Note: the PDK is modified. The flow below ran on ASAP7 with modified .lib files, in which the cells' delays, pin capacitances and power were randomly rescaled. The results are therefore not those of the original ASAP7. The other PDK files (.lef, .gds, wire RC) are unchanged.

[config.mk]
export PLATFORM = asap7
export DESIGN_NAME = piso_frame_tx_flat
export DESIGN_NICKNAME = d
export VERILOG_FILES = /design/src/rtl/piso_frame_tx_if.sv /design/src/rtl/piso_frame_tx.sv /design/src/flat_wrapper.sv
export SDC_FILE = /design/constraint.sdc
export NUM_CORES = 1
export LEC_CHECK = 0
export BC_NLDM_LIB_FILES = /design/modified/asap7sc7p5t_AO_RVT_FF_nldm_211120.lib /design/modified/asap7sc7p5t_INVBUF_RVT_FF_nldm_220122.lib /design/modified/asap7sc7p5t_OA_RVT_FF_nldm_211120.lib /design/modified/asap7sc7p5t_SIMPLE_RVT_FF_nldm_211120.lib /design/modified/asap7sc7p5t_SEQ_RVT_FF_nldm_220123.lib
export BUFFER_PORTS_ARGS = -buffer_cell BUFx2_ASAP7_75t_R
export CORE_MARGIN = 1
export CORE_UTILIZATION = 33
export CORNER = BC
export DETAILED_ROUTE_END_ITERATION = 10
export HOLD_SLACK_MARGIN = 12.0
export SETUP_SLACK_MARGIN = 15.0
export SYNTH_ARGS = -nofsm -noshare
export SYNTH_HDL_FRONTEND = slang
export SYNTH_SLANG_ARGS = --single-unit
export TNS_END_PERCENT = 50
[constraint.sdc]
# times in ps, capacitances in fF
create_clock -name C -period 265 [get_ports C]
set_input_delay 39.75 -clock C [delete_from_list [all_inputs] [get_ports C]]
set_output_delay 39.75 -clock C [all_outputs]
set_load 0.5 [all_outputs]
[src/rtl/piso_frame_tx_if.sv]
// Handshake and serial-line bundle for the piso_frame_tx transmitter.
// The producer side (master) offers a word with LOAD and watches READY;
// the transmitter side (slave) drives the serial line and frame status.
interface piso_frame_tx_if #(
   parameter int WIDTH = 8
);
   logic [WIDTH-1:0] D_IN;
   logic             LOAD;
   logic             READY;
   logic             SO;
   logic             BUSY;
   logic             DONE;

   modport master (
      output D_IN,
      output LOAD,
      input  READY,
      input  SO,
      input  BUSY,
      input  DONE
   );

   modport slave (
      input  D_IN,
      input  LOAD,
      output READY,
      output SO,
      output BUSY,
      output DONE
   );
endinterface

[src/rtl/piso_frame_tx.sv]
// Parallel-in serial-out frame transmitter for the bit-serial D-line link.
// Frame on SO: start bit (0), WIDTH data bits LSB-first, optional even
// parity bit, stop bit (1). Idle line level is 1. Every output is driven
// from a register whose next value is derived from the next FSM state, so
// no combinational path exists from LOAD/D_IN to any output.
module piso_frame_tx #(
   parameter int WIDTH     = 8,
   parameter bit PARITY_EN = 1'b1
) (
   input logic            C,
   input logic            RE,
   piso_frame_tx_if.slave bus
);

   // Counter must be able to hold WIDTH itself, hence WIDTH+1 codes.
   localparam int CW = $clog2(WIDTH + 1);
   localparam logic [CW-1:0] LAST_IDX = CW'(WIDTH - 1);

   typedef enum logic [2:0] {
      ST_IDLE   = 3'd0,
      ST_START  = 3'd1,
      ST_DATA   = 3'd2,
      ST_PARITY = 3'd3,
      ST_STOP   = 3'd4
   } state_t;

   // Even parity over the captured word: XOR of all data bits, so the
   // data plus the parity bit always carry an even number of ones.
   function automatic logic even_parity_bit(input logic [WIDTH-1:0] word);
      even_parity_bit = ^word;
   endfunction

   state_t           state_r;
   state_t           state_nxt_s;

   logic [WIDTH-1:0] shift_r;
   logic [WIDTH-1:0] shift_nxt_s;
   logic [CW-1:0]    cnt_r;
   logic [CW-1:0]    cnt_nxt_s;
   logic             par_r;
   logic             par_nxt_s;

   logic             ready_r;
   logic             so_r;
   logic             busy_r;
   logic             done_r;
   logic             ready_nxt_s;
   logic             so_nxt_s;
   logic             busy_nxt_s;
   logic             done_nxt_s;

   logic             accept_s;

   // A load is taken only from IDLE; in every other state LOAD is ignored.
   always_comb begin
      accept_s = 1'b0;
      if (state_r == ST_IDLE) begin
         accept_s = bus.LOAD;
      end else begin
         accept_s = 1'b0;
      end
   end

   // FSM state register.
   always_ff @(posedge C or posedge RE) begin
      if (RE) begin
         state_r <= ST_IDLE;
      end else begin
         state_r <= state_nxt_s;
      end
   end

   // FSM next-state logic: walk start, data, optional parity, stop.
   always_comb begin
      state_nxt_s = state_r;
      case (state_r)
         ST_IDLE: begin
            if (accept_s) begin
               state_nxt_s = ST_START;
            end else begin
               state_nxt_s = ST_IDLE;
            end
         end
         ST_START: begin
            state_nxt_s = ST_DATA;
         end
         ST_DATA: begin
            if (cnt_r == LAST_IDX) begin
               if (PARITY_EN) begin
                  state_nxt_s = ST_PARITY;
               end else begin
                  state_nxt_s = ST_STOP;
               end
            end else begin
               state_nxt_s = ST_DATA;
            end
         end
         ST_PARITY: begin
            state_nxt_s = ST_STOP;
         end
         ST_STOP: begin
            state_nxt_s = ST_IDLE;
         end
         default: begin
            state_nxt_s = ST_IDLE;
         end
      endcase
   end

   // Datapath next values: capture word and its parity on accept, shift
   // right and count while data bits are on the line, otherwise hold.
   always_comb begin
      shift_nxt_s = shift_r;
      cnt_nxt_s   = cnt_r;
      par_nxt_s   = par_r;
      if (accept_s) begin
         shift_nxt_s = bus.D_IN;
         cnt_nxt_s   = {CW{1'b0}};
         par_nxt_s   = even_parity_bit(bus.D_IN);
      end else if (state_r == ST_DATA) begin
         shift_nxt_s = shift_r >> 1;
         cnt_nxt_s   = cnt_r + {{(CW-1){1'b0}}, 1'b1};
         par_nxt_s   = par_r;
      end else begin
         shift_nxt_s = shift_r;
         cnt_nxt_s   = cnt_r;
         par_nxt_s   = par_r;
      end
   end

   // Datapath registers: shift register, bit counter and latched parity.
   always_ff @(posedge C or posedge RE) begin
      if (RE) begin
         shift_r <= {WIDTH{1'b0}};
         cnt_r   <= {CW{1'b0}};
         par_r   <= 1'b0;
      end else begin
         shift_r <= shift_nxt_s;
         cnt_r   <= cnt_nxt_s;
         par_r   <= par_nxt_s;
      end
   end

   // FSM output logic: output values for the state being entered, so the
   // output registers line up exactly with the state register.
   always_comb begin
      ready_nxt_s = 1'b1;
      so_nxt_s    = 1'b1;
      busy_nxt_s  = 1'b0;
      done_nxt_s  = 1'b0;
      case (state_nxt_s)
         ST_IDLE: begin
            ready_nxt_s = 1'b1;
            so_nxt_s    = 1'b1;
            busy_nxt_s  = 1'b0;
            done_nxt_s  = 1'b0;
         end
         ST_START: begin
            ready_nxt_s = 1'b0;
            so_nxt_s    = 1'b0;
            busy_nxt_s  = 1'b1;
            done_nxt_s  = 1'b0;
         end
         ST_DATA: begin
            ready_nxt_s = 1'b0;
            so_nxt_s    = shift_nxt_s[0];
            busy_nxt_s  = 1'b1;
            done_nxt_s  = 1'b0;
         end
         ST_PARITY: begin
            ready_nxt_s = 1'b0;
            so_nxt_s    = par_nxt_s;
            busy_nxt_s  = 1'b1;
            done_nxt_s  = 1'b0;
         end
         ST_STOP: begin
            ready_nxt_s = 1'b0;
            so_nxt_s    = 1'b1;
            busy_nxt_s  = 1'b1;
            done_nxt_s  = 1'b1;
         end
         default: begin
            ready_nxt_s = 1'b1;
            so_nxt_s    = 1'b1;
            busy_nxt_s  = 1'b0;
            done_nxt_s  = 1'b0;
         end
      endcase
   end

   // Output registers; reset forces the idle line level at once.
   always_ff @(posedge C or posedge RE) begin
      if (RE) begin
         ready_r <= 1'b1;
         so_r    <= 1'b1;
         busy_r  <= 1'b0;
         done_r  <= 1'b0;
      end else begin
         ready_r <= ready_nxt_s;
         so_r    <= so_nxt_s;
         busy_r  <= busy_nxt_s;
         done_r  <= done_nxt_s;
      end
   end

   assign bus.READY = ready_r;
   assign bus.SO    = so_r;
   assign bus.BUSY  = busy_r;
   assign bus.DONE  = done_r;

endmodule

[src/flat_wrapper.sv]
// flat-port wrapper written by rule: the top's interface ports become plain ports
module piso_frame_tx_flat 
#(
   parameter int WIDTH     = 8,
   parameter bit PARITY_EN = 1'b1
)
  (C, RE, bus_D_IN, bus_LOAD, bus_READY, bus_SO, bus_BUSY, bus_DONE);
  piso_frame_tx_if #(.WIDTH(WIDTH)) bus_i ();
  input logic C;
  input logic RE;
  input wire logic [$bits(bus_i.D_IN)-1:0] bus_D_IN;
  input wire logic [$bits(bus_i.LOAD)-1:0] bus_LOAD;
  output wire logic [$bits(bus_i.READY)-1:0] bus_READY;
  output wire logic [$bits(bus_i.SO)-1:0] bus_SO;
  output wire logic [$bits(bus_i.BUSY)-1:0] bus_BUSY;
  output wire logic [$bits(bus_i.DONE)-1:0] bus_DONE;
  assign bus_i.D_IN = bus_D_IN;
  assign bus_i.LOAD = bus_LOAD;
  assign bus_READY = bus_i.READY;
  assign bus_SO = bus_i.SO;
  assign bus_BUSY = bus_i.BUSY;
  assign bus_DONE = bus_i.DONE;
  piso_frame_tx #(.WIDTH(WIDTH), .PARITY_EN(PARITY_EN)) u_core (.C(C), .RE(RE), .bus(bus_i));
endmodule
[asap7_excerpts/config.mk]
# Excerpt of asap7/config.mk
# A value set with ?= is a default, which the design's own settings replace.
export DONT_USE_CELLS          = *x1p*_ASAP7* *xp*_ASAP7*
export DONT_USE_CELLS          += SDF* ICG*
export IO_PLACER_H             ?= M4
export IO_PLACER_V             ?= M5
export MIN_ROUTING_LAYER       ?= M2
export MIN_CLK_ROUTING_LAYER   ?= M4
export MAX_ROUTING_LAYER       ?= M7
[asap7_excerpts/tech.lef]
# Excerpt of asap7/lef/asap7_tech_1x_201209.lef
LAYER M2
  TYPE ROUTING ;
  DIRECTION HORIZONTAL ;
  WIDTH 0.018 ;
  PITCH 0.045 0.036 ;
END M2
LAYER M3
  TYPE ROUTING ;
  DIRECTION VERTICAL ;
  PITCH 0.036 ;
  WIDTH 0.018 ;
END M3
LAYER M4
  TYPE ROUTING ;
  DIRECTION HORIZONTAL ;
  PITCH 0.048 ;
  WIDTH 0.024 ;
END M4
LAYER M5
  TYPE ROUTING ;
  DIRECTION VERTICAL ;
  PITCH 0.048 ;
  WIDTH 0.024 ;
END M5
LAYER M6
  TYPE ROUTING ;
  DIRECTION HORIZONTAL ;
  PITCH 0.064 ;
  WIDTH 0.032 ;
END M6
LAYER M7
  TYPE ROUTING ;
  DIRECTION VERTICAL ;
  PITCH 0.064 ;
  WIDTH 0.032 ;
  TYPE ROUTING ;
  DIRECTION VERTICAL ;
END M7
# Excerpt of asap7/lef/asap7sc7p5t_28_R_1x_220121a.lef
SITE asap7sc7p5t
  CLASS CORE ;
  SIZE 0.054 BY 0.270 ;
END asap7sc7p5t
[asap7_excerpts/setRC.tcl]
# Excerpt of asap7/setRC.tcl
# kohm/um and fF/um, for estimates until the routed wires are extracted.
set_layer_rc -layer M2 -resistance 4.62311E-02 -capacitance 1.84542E-01
set_layer_rc -layer M3 -resistance 3.63251E-02 -capacitance 1.53955E-01
set_layer_rc -layer M4 -resistance 2.03083E-02 -capacitance 1.89434E-01
set_layer_rc -layer M5 -resistance 1.93005E-02 -capacitance 1.71593E-01
set_layer_rc -layer M6 -resistance 1.18619E-02 -capacitance 1.76146E-01
set_layer_rc -layer M7 -resistance 1.25311E-02 -capacitance 1.47030E-01
set_wire_rc -signal -resistance 3.23151E-02 -capacitance 1.73323E-01
set_wire_rc -clock -resistance 5.13971E-02 -capacitance 1.44549E-01
[asap7_excerpts/modified/cells.lib]
/* Modified .lib (not the original ASAP7 values) */
/* An excerpt, not the whole library; the values are the modified ones that the flow read. Cells:
   for some kinds of gate, the type with the most instances after synthesis (run 1). Some cells of
   the worst setup path after synthesis (run 1) are included. Delay tables are given for some arcs
   of that path, cut to the rows and columns near its slews and loads. The other tables are samples,
   cut to their first index points. Units and nominal conditions, the same in each file, are given
   once. Everything else is left out. */
/* /design/modified/asap7sc7p5t_AO_RVT_FF_nldm_211120.lib (modified) */
library (asap7sc7p5t_AO_RVT_FF_nldm_211120) {
  delay_model : table_lookup;
  capacitive_load_unit (1,ff);
  leakage_power_unit : "1pW";
  time_unit : "1ps";
  voltage_unit : "1V";
  nom_voltage : 0.77;
  lu_table_template (delay_template_7x7_x1) {
    variable_1 : input_net_transition;
    variable_2 : total_output_net_capacitance;
  }
  cell (AO221x1_ASAP7_75t_R) {
    area : 0.1458;
    leakage_power () {
      value : 100.924;
    }
    pin (Y) {
      direction : output;
      function : "(A1 * A2) + (B1 * B2) + (C)";
      timing () {
        related_pin : "A1";
        timing_sense : positive_unate;
        timing_type : combinational;
        cell_rise (delay_template_7x7_x1) {
          index_1 ("5, 10");
          index_2 ("0.72, 1.44");
          values ( \
            "23.4766, 26.4893", \
            "25.0551, 28.0718" \
          );
        }
      }
    }
    pin (A1) {
      direction : input;
      capacitance : 0.723669;
      rise_capacitance : 0.713294;
      fall_capacitance : 0.723669;
    }
    pin (A2) {
      direction : input;
      capacitance : 0.676493;
      rise_capacitance : 0.672568;
      fall_capacitance : 0.676493;
    }
    pin (B1) {
      direction : input;
      capacitance : 0.7872;
      rise_capacitance : 0.787181;
      fall_capacitance : 0.7872;
    }
    pin (B2) {
      direction : input;
      capacitance : 0.741869;
      rise_capacitance : 0.741869;
      fall_capacitance : 0.734865;
    }
    pin (C) {
      direction : input;
      capacitance : 0.737489;
      rise_capacitance : 0.726829;
      fall_capacitance : 0.737489;
    }
  }
}
/* /design/modified/asap7sc7p5t_INVBUF_RVT_FF_nldm_220122.lib (modified) */
library (asap7sc7p5t_INVBUF_RVT_FF_nldm_211120) {
  lu_table_template (delay_template_7x7_x1) {
    variable_1 : input_net_transition;
    variable_2 : total_output_net_capacitance;
  }
  cell (BUFx6f_ASAP7_75t_R) {
    area : 0.1458;
    leakage_power () {
      value : 576.655;
    }
    pin (Y) {
      direction : output;
      function : "A";
      timing () {
        related_pin : "A";
        timing_sense : positive_unate;
        timing_type : combinational;
        cell_rise (delay_template_7x7_x1) {
          index_1 ("5, 10");
          index_2 ("2.88, 5.76, 11.52");
          values ( \
            "12.8565, 14.81, 18.1882", \
            "14.6685, 16.6121, 19.9609" \
          );
        }
      }
    }
    pin (A) {
      direction : input;
      capacitance : 1.91975;
      rise_capacitance : 1.91975;
      fall_capacitance : 1.91465;
    }
  }
  cell (INVx1_ASAP7_75t_R) {
    area : 0.04374;
    leakage_power () {
      value : 64.5801;
    }
    pin (Y) {
      direction : output;
      function : "!A";
      timing () {
        related_pin : "A";
        timing_sense : negative_unate;
        timing_type : combinational;
        cell_rise (delay_template_7x7_x1) {
          index_1 ("5, 10");
          index_2 ("0.72, 1.44, 2.88");
          values ( \
            "6.69248, 9.2372, 14.2202", \
            "8.59699, 11.4041, 16.3647" \
          );
        }
      }
    }
    pin (A) {
      direction : input;
      capacitance : 0.950365;
      rise_capacitance : 0.950312;
      fall_capacitance : 0.950365;
    }
  }
}
/* /design/modified/asap7sc7p5t_OA_RVT_FF_nldm_211120.lib (modified) */
library (asap7sc7p5t_OA_RVT_FF_nldm_211120) {
  lu_table_template (delay_template_7x7_x1) {
    variable_1 : input_net_transition;
    variable_2 : total_output_net_capacitance;
  }
  cell (OAI21x1_ASAP7_75t_R) {
    area : 0.11664;
    leakage_power () {
      value : 135.53;
    }
    pin (Y) {
      direction : output;
      function : "(!A1 * !A2) + (!B)";
      timing () {
        related_pin : "A1";
        timing_sense : negative_unate;
        timing_type : combinational;
        cell_rise (delay_template_7x7_x1) {
          index_1 ("5, 10");
          index_2 ("0.72, 1.44, 2.88");
          values ( \
            "7.92906, 9.92164, 13.7769", \
            "9.4947, 11.456, 15.323" \
          );
        }
      }
    }
    pin (A1) {
      direction : input;
      capacitance : 1.22682;
      rise_capacitance : 1.22682;
      fall_capacitance : 1.21267;
    }
    pin (A2) {
      direction : input;
      capacitance : 1.06813;
      rise_capacitance : 1.06683;
      fall_capacitance : 1.06813;
    }
    pin (B) {
      direction : input;
      capacitance : 1.3651;
      rise_capacitance : 1.36449;
      fall_capacitance : 1.3651;
    }
  }
}
/* /design/modified/asap7sc7p5t_SIMPLE_RVT_FF_nldm_211120.lib (modified) */
library (asap7sc7p5t_SIMPLE_RVT_FF_nldm_250407) {
  lu_table_template (delay_template_7x7) {
    variable_1 : input_net_transition;
    variable_2 : total_output_net_capacitance;
  }
  power_lut_template (power_template_7x7) {
    variable_1 : input_transition_time;
    variable_2 : total_output_net_capacitance;
  }
  cell (AND2x2_ASAP7_75t_R) {
    area : 0.08748;
    cell_leakage_power : 140.74;
    leakage_power () {
      value : 140.74;
    }
    pin (Y) {
      direction : output;
      function : "(A * B)";
      timing () {
        related_pin : "B";
        timing_sense : positive_unate;
        timing_type : combinational;
        cell_rise (delay_template_7x7) {
          index_1 ("5, 10");
          index_2 ("1.44, 2.88");
          values ( \
            "20.3736, 23.8896", \
            "22.4104, 25.9111" \
          );
        }
      }
      internal_power () {
        related_pin : "B";
        rise_power (power_template_7x7) {
          index_1 ("5, 10, 20");
          index_2 ("1.44, 2.88");
          values ( \
            "0.508177, 0.525147", \
            "0.500493, 0.515326", \
            "0.490823, 0.499998" \
          );
        }
      }
    }
    pin (A) {
      direction : input;
      capacitance : 0.791738;
      rise_capacitance : 0.791738;
      fall_capacitance : 0.77593;
    }
    pin (B) {
      direction : input;
      capacitance : 0.807815;
      rise_capacitance : 0.806595;
      fall_capacitance : 0.807815;
    }
  }
  cell (NAND2x2_ASAP7_75t_R) {
    area : 0.1458;
    cell_leakage_power : 214.689;
    leakage_power () {
      value : 214.689;
    }
    pin (Y) {
      direction : output;
      function : "(!A) + (!B)";
      timing () {
        related_pin : "B";
        timing_sense : negative_unate;
        timing_type : combinational;
        cell_fall (delay_template_7x7) {
          index_1 ("20, 40, 80, 160");
          index_2 ("1.44, 2.88, 5.76");
          values ( \
            "7.05076, 9.29918, 12.8654", \
            "8.43196, 11.4361, 16.1737", \
            "9.79607, 13.697, 20.0547", \
            "10.5734, 15.7996, 24.174" \
          );
        }
      }
    }
    pin (A) {
      direction : input;
      capacitance : 2.20404;
      rise_capacitance : 2.20404;
      fall_capacitance : 2.138;
    }
    pin (B) {
      direction : input;
      capacitance : 2.33285;
      rise_capacitance : 2.32885;
      fall_capacitance : 2.33285;
    }
  }
  cell (NOR2x1_ASAP7_75t_R) {
    area : 0.08748;
    cell_leakage_power : 89.9109;
    leakage_power () {
      value : 89.9109;
    }
    pin (Y) {
      direction : output;
      function : "(!A * !B)";
      timing () {
        related_pin : "A";
        timing_sense : negative_unate;
        timing_type : combinational;
        cell_rise (delay_template_7x7) {
          index_1 ("5, 10");
          index_2 ("0.72, 1.44, 2.88");
          values ( \
            "9.74749, 12.4614, 17.7693", \
            "11.4984, 14.2988, 19.6333" \
          );
        }
      }
    }
    pin (A) {
      direction : input;
      capacitance : 1.51432;
      rise_capacitance : 1.46332;
      fall_capacitance : 1.51432;
    }
    pin (B) {
      direction : input;
      capacitance : 1.53482;
      rise_capacitance : 1.53482;
      fall_capacitance : 1.5321;
    }
  }
  cell (OR3x1_ASAP7_75t_R) {
    area : 0.08748;
    cell_leakage_power : 195.85;
    leakage_power () {
      value : 195.85;
    }
    pin (Y) {
      direction : output;
      function : "(A) + (B) + (C)";
    }
    pin (A) {
      direction : input;
      capacitance : 0.699454;
      rise_capacitance : 0.699454;
      fall_capacitance : 0.69814;
    }
    pin (B) {
      direction : input;
      capacitance : 0.65611;
      rise_capacitance : 0.643562;
      fall_capacitance : 0.65611;
    }
    pin (C) {
      direction : input;
      capacitance : 0.691507;
      rise_capacitance : 0.677484;
      fall_capacitance : 0.691507;
    }
  }
  cell (OR5x2_ASAP7_75t_R) {
    area : 0.13122;
    pin (Y) {
      direction : output;
      function : "(A) + (B) + (C) + (D) + (E)";
      timing () {
        related_pin : "E";
        timing_sense : positive_unate;
        timing_type : combinational;
        cell_fall (delay_template_7x7) {
          index_1 ("20, 40");
          index_2 ("2.88, 5.76, 11.52");
          values ( \
            "48.2217, 54.4052, 64.3867", \
            "50.8615, 57.0468, 67.0331" \
          );
        }
      }
    }
    pin (A) {
      direction : input;
      capacitance : 0.606971;
      rise_capacitance : 0.606971;
      fall_capacitance : 0.605365;
    }
    pin (B) {
      direction : input;
      capacitance : 0.559121;
      rise_capacitance : 0.546958;
      fall_capacitance : 0.559121;
    }
    pin (C) {
      direction : input;
      capacitance : 0.556993;
      rise_capacitance : 0.544091;
      fall_capacitance : 0.556993;
    }
    pin (D) {
      direction : input;
      capacitance : 0.55686;
      rise_capacitance : 0.543157;
      fall_capacitance : 0.55686;
    }
    pin (E) {
      direction : input;
      capacitance : 0.601771;
      rise_capacitance : 0.58728;
      fall_capacitance : 0.601771;
    }
  }
  cell (TIEHIx1_ASAP7_75t_R) {
    area : 0.04374;
    cell_leakage_power : 2.28319;
    leakage_power () {
      value : 2.28319;
    }
    pin (H) {
      direction : output;
      function : "1";
    }
  }
  cell (XNOR2x2_ASAP7_75t_R) {
    area : 0.16038;
    cell_leakage_power : 433.766;
    leakage_power () {
      value : 433.766;
    }
    pin (Y) {
      direction : output;
      function : "(A * B) + (!A * !B)";
      timing () {
        related_pin : "B";
        timing_sense : non_unate;
        timing_type : combinational;
        cell_rise (delay_template_7x7) {
          index_1 ("10, 20, 40, 80");
          index_2 ("1.44, 2.88, 5.76");
          values ( \
            "26.3151, 29.0571, 33.978", \
            "29.5026, 32.2429, 37.1676", \
            "33.8606, 36.6037, 41.531", \
            "40.1541, 42.9113, 47.8394" \
          );
        }
      }
      internal_power () {
        related_pin : "B";
        rise_power (power_template_7x7) {
          index_1 ("5, 10");
          index_2 ("1.44, 2.88");
          values ( \
            "1.79376, 1.82207", \
            "1.77663, 1.80324" \
          );
        }
      }
    }
    pin (A) {
      direction : input;
      capacitance : 1.17964;
      rise_capacitance : 1.17265;
      fall_capacitance : 1.17964;
    }
    pin (B) {
      direction : input;
      capacitance : 1.10563;
      rise_capacitance : 1.10563;
      fall_capacitance : 1.00086;
    }
  }
}
/* /design/modified/asap7sc7p5t_SEQ_RVT_FF_nldm_220123.lib (modified) */
library (asap7sc7p5t_SEQ_RVT_FF_nldm_220123) {
  lu_table_template (delay_template_7x7) {
    variable_1 : input_net_transition;
    variable_2 : total_output_net_capacitance;
  }
  power_lut_template (passive_power_template_7x1) {
    variable_1 : input_transition_time;
  }
  cell (DFFASRHQNx1_ASAP7_75t_R) {
    area : 0.37908;
    leakage_power () {
      value : 396.596;
    }
    pin (QN) {
      direction : output;
      function : "IQN";
      timing () {
        related_pin : "CLK";
        timing_sense : non_unate;
        timing_type : rising_edge;
        cell_rise (delay_template_7x7) {
          index_1 ("5, 10, 20");
          index_2 ("5.76, 11.52");
          values ( \
            "80.0563, 103.598", \
            "82.2384, 105.833", \
            "86.1147, 109.701" \
          );
        }
      }
    }
    pin (CLK) {
      direction : input;
      capacitance : 0.538373;
      rise_capacitance : 0.538373;
      fall_capacitance : 0.538165;
      internal_power () {
        when : "(!D * !RESETN * !SETN * !QN)";
        rise_power (passive_power_template_7x1) {
          index_1 ("5, 10");
          values ( \
            "0.37464, 0.369219" \
          );
        }
      }
    }
    pin (D) {
      direction : input;
      capacitance : 0.667069;
      rise_capacitance : 0.667069;
      fall_capacitance : 0.663947;
    }
    pin (RESETN) {
      direction : input;
      capacitance : 0.859113;
      rise_capacitance : 0.859113;
      fall_capacitance : 0.856324;
    }
    pin (SETN) {
      direction : input;
      capacitance : 1.24597;
      rise_capacitance : 1.24346;
      fall_capacitance : 1.24597;
    }
    ff (IQN,IQNN) {
      clear : "!SETN";
      clocked_on : "CLK";
      next_state : "!D";
      preset : "!RESETN";
    }
  }
}
(results with the modified .lib)
# Yosys cells after proc, flatten, opt, wreduce, memory -nomap -nowiden
# Index checks and enable logic that the tools add are counted.
word_totals:
  inputBits: 11
  romBits: 0
  wordCells: 35
  output_inout_bits: 4
  ramBits: 0
  regBits: 20
  latch_bits: 0
  mem_count: 0
classes:
  mux: 13
  n_reduce_logical: 4
  shift: 0
  multipliers: 0
  n_eq_ne: 8
  div_mod_pow: 0
  n_bitwise: 0
  addsub: 1
  n_lt_le_gt_ge: 0
ops:
  columns: ["operator", "n"]
  rows:
  - ["two-way mux 8 bit", 2]
  - ["== test 3 x 2 -> 1 bit (second input constant)", 4]
  - ["case mux 3 bit (4 select lines)", 1]
  - ["two-way mux 4 bit", 2]
  - ["XOR reduction 8 bit", 1]
  - ["two-way mux 1 bit", 7]
  - ["== test 3 x 1 -> 1 bit (second input constant)", 2]
  - ["adder 4 x 1 -> 4 bit (second input constant)", 1]
  - ["== test 4 x 3 -> 1 bit (second input constant)", 1]
  - ["OR reduction 4 bit", 1]
  - ["== test 3 bit (second input constant)", 1]
  - ["logical NOT 3 bit", 1]
  - ["case mux 1 bit (3 select lines)", 1]
  - ["nonzero test 2 bit", 1]

# Longest topological paths before layout
# Gate-level depths: netlist (run 1).
logic_depth:
  word_depth: 7
  depth_mapped: 6
  depth_no_buf: 4

# Worst setup path after synthesis (run 1)
# OpenSTA, ideal clock, no wires.
synth_timing:
  path_type: "register -> register"
  from: "register u_core.state_r[0]"
  to: "register u_core.cnt_r[3]"
  arrival_ps: 198.8
  setup_slack_ps: 44.9
  required_ps: 243.7
  path_buffers: 0
  setup_ps: 21.3
  synth_period_minus_slack_ps: 220.1
  stages_incl_launch_ff: 5
  path_cell_list: "DFFASRHQNx1 -> NAND2x2 -> OR5x2 -> XNOR2x2 -> AND2x2"
synth_between:
  elab_chain_cells: 3
  elab_cells_between_ends: 5
  classes_between: "eq/ne (1); mux (2); reduce/logical (2)"
synth_rtl:
  columns: ["item", "line_no", "source"]
  rows:
  - ["start, declared", "piso_frame_tx.sv:33", "state_t state_r;"]
  - ["start signal, assigned", "piso_frame_tx.sv:69", "state_r <= state_nxt_s;"]
  - ["logical NOT 3 bit", "piso_frame_tx.sv:57", "if (state_r == ST_IDLE) begin"]
  - ["two-way mux 1 bit", "piso_frame_tx.sv:57", null]
  - ["two-way mux 4 bit / nonzero test 2 bit (equally long branches)", null, null]
  - ["end signal, assigned", "piso_frame_tx.sv:135", "cnt_r <= {CW{1'b0}};"]
  - ["end signal, assigned", "piso_frame_tx.sv:139", "cnt_r <= cnt_nxt_s;"]
  - ["end, declared", "piso_frame_tx.sv:38", "logic [CW-1:0] cnt_r;"]
# Several ways; a longest one is shown, not always the timed one.
# A chain may end at the register's enable or synchronous reset.

# Worst setup path in the final report (run 1)
# Same ends and word-level chain as after synthesis.

# Cells and area after synthesis (run 1), for the excerpt's cell types
synth_cell_usage:
  columns: ["cell", "n", "total_area_um2"]
  rows:
  - ["DFFASRHQNx1", 19, 7.203]
  - ["INVx1", 18, 0.787]
  - ["AND2x2", 11, 0.962]
  - ["XNOR2x2", 8, 1.283]
  - ["AO221x1", 6, 0.875]
  - ["OAI21x1", 3, 0.350]
  - ["OR3x1", 2, 0.175]
  - ["BUFx6f", 1, 0.146]
  - ["NAND2x2", 1, 0.146]
  - ["OR5x2", 1, 0.131]
  - ["NOR2x1", 1, 0.087]
  - ["TIEHIx1", 1, 0.044]
  - ["other types (12)", 18, 1.968]
  - ["all cells", 90, 14.157]

# Slew, load and delay along the worst setup path after synthesis (run 1)
# OpenSTA, ideal clock, no wires.
synth_path_start:
  path_type: "register -> register"
  launch_clk_at_ps: 0.0
synth_arcs:
  columns: ["cell", "arc", "edges", "input_transition_ps", "fanout", "load_fF", "cell_delay_ps"]
  rows:
  - ["DFFASRHQNx1", "CLK to QN", "rise to rise", 0.0, 5, 6.19, 79.6]
  - ["NAND2x2", "B to Y", "rise to fall", 66.2, 6, 5.03, 17.2]
  - ["OR5x2", "E to Y", "fall to fall", 23.7, 5, 4.64, 52.5]
  - ["XNOR2x2", "B to Y", "fall to rise", 24.6, 1, 0.81, 29.3]
  - ["AND2x2", "B to Y", "rise to rise", 9.2, 1, 0.67, 20.2]
synth_path_end:
  arrival_ps: 198.8
  required_ps: 243.7
  setup_slack_ps: 44.9

(results with the modified .lib)
==> impl_results.md, run 1 <==
- Run status: finished clean
- Setup crit start: u_core.state_r[0]$_DFF_PP0_
- DR iter-0 viols: 34
- Worst Path Arrival: 258 ps
- # port buffers: 14
- Worst r2r dst: u_core.cnt_r[3]$_DFFE_PP0P_
- Routed length per instance: 1.280 um
- Relative slew margins: 0.7754
- Global route overflow: 0
- # diodes: 0
- FF-to-FF path depth: 4
- Synth Register Bits: 19
- Routed wl M3: 113 um
- Syn avg cell area: 0.1573 sq um
- P per Cell Area: between 30000 and 40000 nW/um^2
- Final net count: 141
- Fin. Hold Viols: 0
- Dpl hpwl: 187.8 um
- Post-CTS Setup Inserts: 0
- Crit path launch type: register
- Die Y-Extent: around 8.5 um
- Crit-path max cell delay: 92 ps
- Htree depth: 1
- CP max-delay cell: DFFASRHQNx1
- Number of global-route vias before repair: 911
- Setup TNS Final: 0 ps
- Max Fclk: approximately 4300 MHz
- Share of cells above drive strength 1: 0.4109
- Worst reg2reg startpoint: u_core.state_r[0]$_DFF_PP0_
- M2 WL: 79 um
- Count of clock tree sinks: 19
- Initial Utilization: 0.3518
- Setup violators final: 0
- Routed wl M4: around 10 um
- Sequential-to-total area share from yosys stat: 0.5088
- Crit end category: register
- Slew @ Worst Pin: 71.86 ps
- Drt via density: 5.109
- Cell Area, Synth: roughly 14 sq um
- First-pass GRT wire length: between 300 and 400 um
- Worst-path cell chain: NAND2x2, OR5x2, XNOR2x2, AND2x2
- Final hold slack: 14.42 ps
- Largest net degree at the start of global routing: 13
- Max IR drop VDD: between 0.005 and 0.006 V
- Drt first pass iters: 2
- RSZ-0062 raised after global routing: false
- Max Fanout on Critical Path: 6
- DR vias: 894
- Synth area leaders: DFFASRHQNx1 51%, XNOR2x2 9.1%, AND2x2 6.8%
- R2R Setup Slk: 31 ps
- CTS tree: built
- Top post-synthesis cells by count: 19 x DFFASRHQNx1, 18 x INVx1, 11 x AND2x2
- Overall Global Routing Usage: 0.04238
- Fin util: 0.4417
- Die X: 8.549 um
- Leak pwr: 16.90 nW
- Die Area: roughly 73 sq um
- CTS clk-pin slew, worst paths: 29 ps
- Post-CTS Resized: 0
- CTS root buf: BUFx2
- Synth unique cells: 24
- Detailed Route WL: 224 um
- Total Power: 0.0005968 W
- WP data required: 289 ps
- Ys flop type: DFFASRHQNx1
- Placer Congestion: 0.4748
- Min cycle time layout: 234.4 ps
- Routed Antenna Nets: 0
- Row count: 23
- Clk_skew: 3.345 ps
- Pins Over Slew Limit: 0
- Clk Latency, worst-skew pair: 41 ps
- CTS buffer count: 3
- Deepest clock path buffer count: 2
- Residual DRC count: 0
- Yosys warns: 1
- Critical path class: register to register
- Most frequent cell after synthesis: DFFASRHQNx1
- Synth Instances: 90
- I/O pin cnt: 15
- Worst hold path type: input port to async pin
- Yosys top cell area share: 0.5088
- Post-synthesis async set-or-reset flop share: 1.000
- Worst Setup EP: u_core.cnt_r[3]$_DFFE_PP0P_
- Synth-to-layout area growth: 25.54%
- Period utilization: 0.8844
- CORE AREA: about 40 sq um
- Cell type with the largest total area after synthesis: DFFASRHQNx1
- Max cap viols: 0
kinds of logic (layout without fill, tap and decap cells):
logic type,Yosys count,in the layout,share of synthesized area
AOI/OAI and AO/OA,17,17,0.1452
xor gates and xnor gates,11,11,0.1246
buffers and inverters,20,41,0.07209
DFF,19,19,0.5088
other,1,19,0.003090
and+or+nand+nor,22,22,0.1462
worst min-delay path by stage:
stage,cells past startpoint,to,startpoint
5_1_grt,3,u_core.shift_r[0]$_DFF_PP0_,RE
6_report,3,u_core.shift_r[1]$_DFFE_PP0P_,RE
3_5_place_dp,2,u_core.shift_r[1]$_DFFE_PP0P_,RE
4_1_cts,3,u_core.shift_r[1]$_DFFE_PP0P_,RE
3_3_place_gp,2,u_core.shift_r[2]$_DFFE_PP0P_,RE
2_1_floorplan,1,u_core.shift_r[7]$_DFFE_PP0P_,bus_D_IN[7]
cell usage in the layout (no fill, tap or decap), types with 2 or more instances in the layout:
master	synthesis	layout
AND2x2	11	11
AND3x1	2	2
AO21x1	3	3
AO221x1	6	6
BUFx2	0	20
BUFx3	1	3
DFFASRHQNx1	19	19
INVx1	18	18
OA21x2	2	2
OAI21x1	3	3
OR3x1	2	2
TIEHIx1	1	19
XNOR2x2	8	8
XOR2x2	3	3
power breakdown:
group	leakage [nW]	internal [W]	switching, W	total (W)
Combinational	12.1	0.000174	0.000128	0.000301
Sequential	4.44	0.000192	0.0000337	0.000226
Clock	0.384	0.0000343	0.0000356	0.0000699
Total	16.9	0.000400	0.000197	0.000597
what timing repair did:
action                                 CTS  global route
endpoints found under the hold margin    6             0
hold buffers                             2             0
setup endpoints to repair                0             0
worst max-delay path, delay by kind of cell, from the launching register on:
family | cells | cell delay (ps)
DFF | 1 | 92
and+or+nand+nor | 3 | 93
xor gates and xnor gates | 1 | 30
metrics by stage:
step                      instance area (sq um)  std cells  worst slack, ps
after global routing                      17.77        175            26.95
after detailed placement                  17.34        169            36.62
after CTS                                 17.77        175            32.39
after global placement                    17.34        169            40.26
after floorplan                           14.94        108            44.88
final                                     17.77        175            30.63
state kept, by name, indices dropped and copies added (netlist names):
| register | cells |
|---|---|
| u_core.bus.BUSY | 1 |
| u_core.bus.DONE | 1 |
| u_core.bus.READY | 1 |
| u_core.bus.SO | 1 |
| u_core.cnt_r | 4 |
| u_core.par_r | 1 |
| u_core.shift_r | 8 |
| u_core.state_r | 2 |
metal layers:
layer,global-route usage,up-vias,part of all wire
M3,0.08696,34,0.50
M7,0,-,0
M5,0.02790,0,0.094
M4,0.008865,16,0.045
M2,0.08459,496,0.35
M1,-,348,-
M6,0,0,0
area by class of cell:
class	instances	area [sq um]
Clock buffer	4	0.2916
Multi-Input combinational cell	50	5.890
Fill cell	219	22.47
Tap cell	46	1.341
Inverter	18	0.7873
Timing Repair Buffer	19	1.429
Sequential cell	19	7.203
Tie cell	19	0.8311
Note: power is estimated with default switching activity, not from simulation.
==> run 2: changes to the inputs <==
--- a/config.mk
+++ b/config.mk
@@ -12,7 +12,8 @@
 export CORNER = BC
 export DETAILED_ROUTE_END_ITERATION = 10
 export HOLD_SLACK_MARGIN = 12.0
-export SETUP_SLACK_MARGIN = 15.0
+export SETUP_SLACK_MARGIN = 40.0
+export SKIP_LAST_GASP = 1
 export SYNTH_ARGS = -nofsm -noshare
 export SYNTH_HDL_FRONTEND = slang
 export SYNTH_SLANG_ARGS = --single-unit
(results with the modified .lib)
==> impl_results.md, run 2 (synthesis results as in run 1) <==
- CTS clk-pin slew, worst paths: 29 ps (about the same)
- WP data required: 289 ps (about the same)
- Setup violators final: 0 (unchanged)
- Final instance area: 18.27 sq um (was 17.77 sq um)
- CP max-delay cell: DFFASRHQNx1 (unchanged)
- Top flop regs: u_core.shift_r x8, u_core.cnt_r x4, u_core.state_r x2 (unchanged)
- Drt via density: 5.128 (was 5.109)
- Htree depth: 1 (unchanged)
- Dpl hpwl: 187.8 um (unchanged)
- Number of flip-flops in the largest register: 8 (unchanged)
- Critical path buffers and inverters: 1 (was 0)
- I/O pin cnt: 15 (unchanged)
- CTS buffer count: 3 (unchanged)
- Clk Latency, worst-skew pair: 41 ps (about the same)
- DR vias: 923 (was 894)
- Largest net degree at the start of global routing: 13 (unchanged)
- Leak pwr: 18.04 nW (was 16.90 nW)
- Count of clock tree sinks: 19 (unchanged)
- Most common cell after layout, fill and taps aside: BUFx2 (unchanged)
- Die X: 8.549 um (unchanged)
- Max cap viols: 0 (unchanged)
- Synth-to-layout area growth: 29.04% (was 25.54%)
- Pins Over Slew Limit: 0 (unchanged)
- P per Cell Area: 34720 nW/um^2 (was 33580 nW/um^2)
- Share of cells above drive strength 1: 0.4328 (was 0.4109)
- # diodes: 0 (unchanged)
- Period utilization: 0.8343 (was 0.8844)
- Run status: finished clean (unchanged)
- Drt first pass iters: 2 (unchanged)
- Global route overflow: 0 (unchanged)
- Dpl cell area: 17.34 sq um (unchanged)
- Place WS: 36.62 ps (unchanged)
- Slew @ Worst Pin: 71.85 ps (was 71.86 ps)
- Deepest clock path buffer count: 2 (unchanged)
- Max Fanout on Critical Path: 5 (was 6)
- Min cycle time layout: 221.1 ps (was 234.4 ps)
- Crit end category: register (unchanged)
- Residual DRC count: 0 (unchanged)
- CTS tree: built (unchanged)
- DP Cell Count: 169 (unchanged)
- Crit path launch type: register (unchanged)
- Fin cells: 180 (was 175)
- Relative slew margins: 0.7755 (was 0.7754)
- Post-CTS Resized: 0 (unchanged)
- # port buffers: 14 (unchanged)
- Clk_skew: 3.208 ps (was 3.345 ps)
- Overall Global Routing Usage: 0.04279 (was 0.04238)
- RSZ-0062 raised after global routing: true (was false)
- Fin worst setup slack: 43.90 ps (was 30.63 ps)
- Initial Utilization: 0.3518 (unchanged)
- Crit-path max cell delay: 63 ps (was 92 ps)
- Critical path class: register to register (unchanged)
- CORE AREA: 40.24 sq um (unchanged)
- Commonest non-fill, non-tap cells in the layout: 20 x BUFx2, 19 x DFFASRHQNx1, 19 x TIEHIx1, 18 x INVx1, 11 x AND2x2 (unchanged)
- Max Fclk: 4523 MHz (was 4267 MHz)
- Worst-path cell chain: BUFx3, NAND2x2, OR5x2, XNOR2x2, AND2x2 (was NAND2x2, OR5x2, XNOR2x2, AND2x2)
- Row count: 23 (unchanged)
- Largest register by flop count: u_core.shift_r (unchanged)
- DR iter-0 viols: 17 (was 34)
- Routed length per instance: 1.283 um (was 1.280 um)
- Final net count: 146 (was 141)
- Detailed Route WL: 231 um (was 224 um)
- Setup TNS Final: 0 ps (unchanged)
- Worst Path Arrival: 245 ps (was 258 ps)
- Worst hold path type: input port to async pin (unchanged)
- Routed Antenna Nets: 0 (unchanged)
- CTS root buf: BUFx2 (unchanged)
- Number of global-route vias before repair: 926 (was 911)
- Fin. Hold Viols: 0 (unchanged)
- Die Y-Extent: 8.549 um (unchanged)
- First-pass GRT wire length: 382 um (was 377 um)
- Critical path's top delay family: simple AND/OR/NAND/NOR gates (unchanged)
- Max IR drop VDD: 0.005922 V (was 0.005642 V)
- Placer Congestion: 0.4748 (unchanged)
- Die Area: 73.09 sq um (unchanged)
run 2: changes by cell type in the layout (fill, tap and decap cells not counted):
cell,previous run,this run
BUFx3,3,7
BUFx6f,0,1
run 2: power by group:
group | switching [W] | internal, W
Combinational | 0.000140 | 0.000204
Clock | 0.0000355 | 0.0000343
Sequential | 0.0000283 | 0.000192
Total | 0.000204 | 0.000431
run 2: cell type report:
type	instances	area, sq um
fillers	217	21.97
flip-flops and latches	19	7.203
multi-input cells	50	5.890
repair buffers	24	1.925
well taps	46	1.341
tie cells	19	0.8311
inverters	18	0.7873
clock buffers	4	0.2916
run 2: stage by stage:
| step | utilization | power, W | hold WS, ps |
|---|---|---|---|
| after floorplan | - | 0.0004880 | 42.21 |
| after global placement | 0.4308 | 0.0005296 | 49.88 |
| after detailed placement | 0.4308 | 0.0005310 | 50.44 |
| after CTS | 0.4460 | 0.0006079 | 15.30 |
| after global routing | 0.4540 | 0.0006533 | 14.90 |
| final | 0.4540 | 0.0006343 | 14.40 |
run 2: tightest hold or removal path: stages:
cell and delay [ps]:
BUFx2 12, BUFx2 15, INVx1 29
run 2: layer usage:
layer  track usage  routed length, um  vias up
M1               -                  -      358
M2         0.08513                 80      510
M3         0.08833                118       37
M4        0.008865                 11       18
M5         0.02790                 21        0
M6               0                  0        0
M7               0                  0        -
run 2: final timing paths:
check | startpoint | endpoint | slack, ps | cells past startpoint
max reg2reg | u_core.bus.DONE$_DFF_PP0_ | u_core.cnt_r[3]$_DFFE_PP0P_ | 44 | 5
min | RE | u_core.shift_r[1]$_DFFE_PP0P_ | 14 | 3
min reg2reg | u_core.shift_r[7]$_DFFE_PP0P_ | u_core.shift_r[7]$_DFFE_PP0P_ | 68 | 2
max | u_core.bus.DONE$_DFF_PP0_ | u_core.cnt_r[3]$_DFFE_PP0P_ | 44 | 5
max in group asynchronous | RE | u_core.cnt_r[3]$_DFFE_PP0P_ | 187 | 4
min in group C | bus_D_IN[7] | u_core.shift_r[7]$_DFFE_PP0P_ | 25 | 3
run 2: timing repair:
item,in CTS,in global routing
hold buffers,2,0
setup endpoints to repair,7,1
hold endpoints to repair,6,0
pin swaps,0,2
setup buffers,2,3
==> run 3: changes to the inputs <==
==> constraint.sdc (replaced) <==
# times in ps, capacitances in fF
create_clock -name C -period 228 [get_ports C]
set_input_delay 34.2 -clock C [delete_from_list [all_inputs] [get_ports C]]
set_output_delay 34.2 -clock C [all_outputs]
set_load 0.5 [all_outputs]
(results with the modified .lib)
==> impl_results.md, run 3 (synthesis results as in run 1) <==
- Min cycle time layout: 220.9 ps (was 221.1 ps)
- Htree depth: 1 (unchanged)
- Row count: 23 (unchanged)
- Residual DRC count: 0 (unchanged)
- Drt first pass iters: 3 (was 2)
- First-pass GRT wire length: 385 um (was 382 um)
- Commonest non-fill, non-tap cells in the layout: 19 x BUFx2, 19 x DFFASRHQNx1, 19 x TIEHIx1, 17 x INVx1 (was 20 x BUFx2, 19 x DFFASRHQNx1, 19 x TIEHIx1, 18 x INVx1, 11 x AND2x2)
- Dpl cell area: 17.60 sq um (was 17.34 sq um)
- Deepest clock path buffer count: 2 (unchanged)
- Clk_skew: 3.298 ps (was 3.208 ps)
- Setup TNS Final: 0 ps (unchanged)
- CTS tree: built (unchanged)
- Top flop regs: u_core.shift_r x8, u_core.cnt_r x4, u_core.state_r x2 (unchanged)
- Placer Congestion: 0.4596 (was 0.4748)
- Critical path buffers and inverters: 0 (was 1)
- # diodes: 0 (unchanged)
- Routed Antenna Nets: 0 (unchanged)
- Worst Path Arrival: 248 ps (was 245 ps)
- Fin cells: 183 (was 180)
- RSZ-0062 raised after global routing: true (unchanged)
- Worst-path cell chain: AND4x2, OR2x2, OR3x1, OA211x2 (was BUFx3, NAND2x2, OR5x2, XNOR2x2, AND2x2)
- Die Y-Extent: 8.549 um (unchanged)
- P per Cell Area: 40390 nW/um^2 (was 34720 nW/um^2)
- M2 Use GR: 0.09213 (was 0.08513)
- CTS clk-pin slew, worst paths: 28 ps (was 29 ps)
- Crit end category: register (unchanged)
- Share of cells above drive strength 1: 0.4599 (was 0.4328)
- CTS buffer count: 3 (unchanged)
- Crit path launch type: register (unchanged)
- Global route overflow: 0 (unchanged)
- Detailed Route WL: 237 um (was 231 um)
- CTS root buf: BUFx2 (unchanged)
- Die X: 8.549 um (unchanged)
- Final net count: 149 (was 146)
- Fin worst setup slack: 7.117 ps (was 43.90 ps)
- CORE AREA: 40.24 sq um (unchanged)
- DR iter-0 viols: 11 (was 17)
- GR peak layer: M2 (was M3)
- Leak pwr: 19.09 nW (was 18.04 nW)
- Crit-path max cell delay: 83 ps (was 63 ps)
- Drt via density: 5.049 (was 5.128)
- Die Area: 73.09 sq um (unchanged)
- Largest net degree at the start of global routing: 14 (was 13)
- # port buffers: 14 (unchanged)
- Synth-to-layout area growth: 31.21% (was 29.04%)
- M3 usage: 0.08696 (was 0.08833)
- Relative slew margins: 0.6341 (was 0.7755)
- Dpl hpwl: 187.1 um (was 187.8 um)
- I/O pin cnt: 15 (unchanged)
- DR vias: 924 (was 923)
- Final instance area: 18.57 sq um (was 18.27 sq um)
- Number of flip-flops in the largest register: 8 (unchanged)
- Largest register by flop count: u_core.shift_r (unchanged)
- CP max-delay cell: DFFASRHQNx1 (unchanged)
- Period utilization: 0.9688 (was 0.8343)
- Run status: finished clean (unchanged)
- Number of global-route vias before repair: 891 (was 926)
- Fin util: 0.4616 (was 0.4540)
- Max IR drop VDD: 0.007822 V (was 0.005922 V)
- Initial Utilization: 0.3518 (unchanged)
- WP data required: 255 ps (was 289 ps)
- Max Fanout on Critical Path: 9 (was 5)
- Slew @ Worst Pin: 117.1 ps (was 71.85 ps)
- GR Util M4: 0.008274 (was 0.008865)
- Fin. Hold Viols: 0 (unchanged)
- Place WS: 8.519 ps (was 36.62 ps)
- Routed length per instance: 1.295 um (was 1.283 um)
- Critical path's top delay family: simple AND/OR/NAND/NOR gates (unchanged)
- DP Cell Count: 172 (was 169)
- Setup violators final: 0 (unchanged)
- Clk Latency, worst-skew pair: 41 ps (about the same)
- Critical path class: register to register (unchanged)
- Max cap viols: 0 (unchanged)
- Pins Over Slew Limit: 0 (unchanged)
- Overall Global Routing Usage: 0.04436 (was 0.04279)
- Count of clock tree sinks: 19 (unchanged)
- Max Fclk: 4527 MHz (was 4523 MHz)
- Worst hold path type: input port to async pin (unchanged)
==> run 3: final timing paths <==
kind                                                  start                       endpoint  slack, ps  depth (start not counted)
worst max-delay path            u_core.state_r[0]$_DFF_PP0_        u_core.bus.SO$_DFF_PP1_          7                          4
worst min-delay path                                     RE  u_core.shift_r[5]$_DFFE_PP0P_         20                          3
worst max register to register  u_core.state_r[0]$_DFF_PP0_        u_core.bus.SO$_DFF_PP1_          7                          4
worst min register to register  u_core.cnt_r[3]$_DFFE_PP0P_    u_core.state_r[0]$_DFF_PP0_         68                          2
max in group asynchronous                                RE  u_core.shift_r[7]$_DFFE_PP0P_        136                          4
min in group C                                  bus_D_IN[7]  u_core.shift_r[7]$_DFFE_PP0P_         20                          3
==> run 3: through the flow <==
step	hold slack, ps	power (W)
5_1_grt	18.08	0.0007749
2_1_floorplan	36.66	0.0005673
6_report	19.69	0.0007502
3_3_place_gp	54.99	0.0006334
3_5_place_dp	55.34	0.0006368
4_1_cts	18.27	0.0007453
==> run 3: where the power goes <==
part / total (W) / leakage (nW) / switching, W / internal (W)
registers: 0.000260 / 4.44 / 0.0000368 / 0.000223
clock network: 0.0000811 / 0.384 / 0.0000413 / 0.0000398
logic: 0.000409 / 14.3 / 0.000163 / 0.000247
==> run 3: layout make-up <==
cell class                 count  area, sq um
tap                           46        1.341
sequential                    19        7.203
multi-input combinational     50        5.905
fill                         209        21.67
timing repair buffer          27        2.202
tie                           19       0.8311
clock buffer                   4       0.2916
inverter                      18       0.8019
==> run 3: routing by layer <==
metal  wire length, um  part of all wire  vias up
M1                   -                 -      364
M2                  88              0.37      507
M3                 116              0.49       38
M4                  13             0.055       15
M5                  19             0.080        0
M6                   0                 0        0
M7                   0                 0        -
==> run 3: worst register-to-register path: stages (launching register included) <==
cell and delay (ps):
DFFASRHQNx1 83, AND4x2 63, OR2x2 27, OR3x1 12
OA211x2 21
==> run 3: timing repair <==
action | 4_1_cts | 5_1_grt
setup buffers | 4 | 1
hold buffers | 2 | 0
pin swaps | 1 | 1
endpoints found under the hold margin | 11 | 0
setup endpoints to repair | 18 | 17
resized for setup | 4 | 0
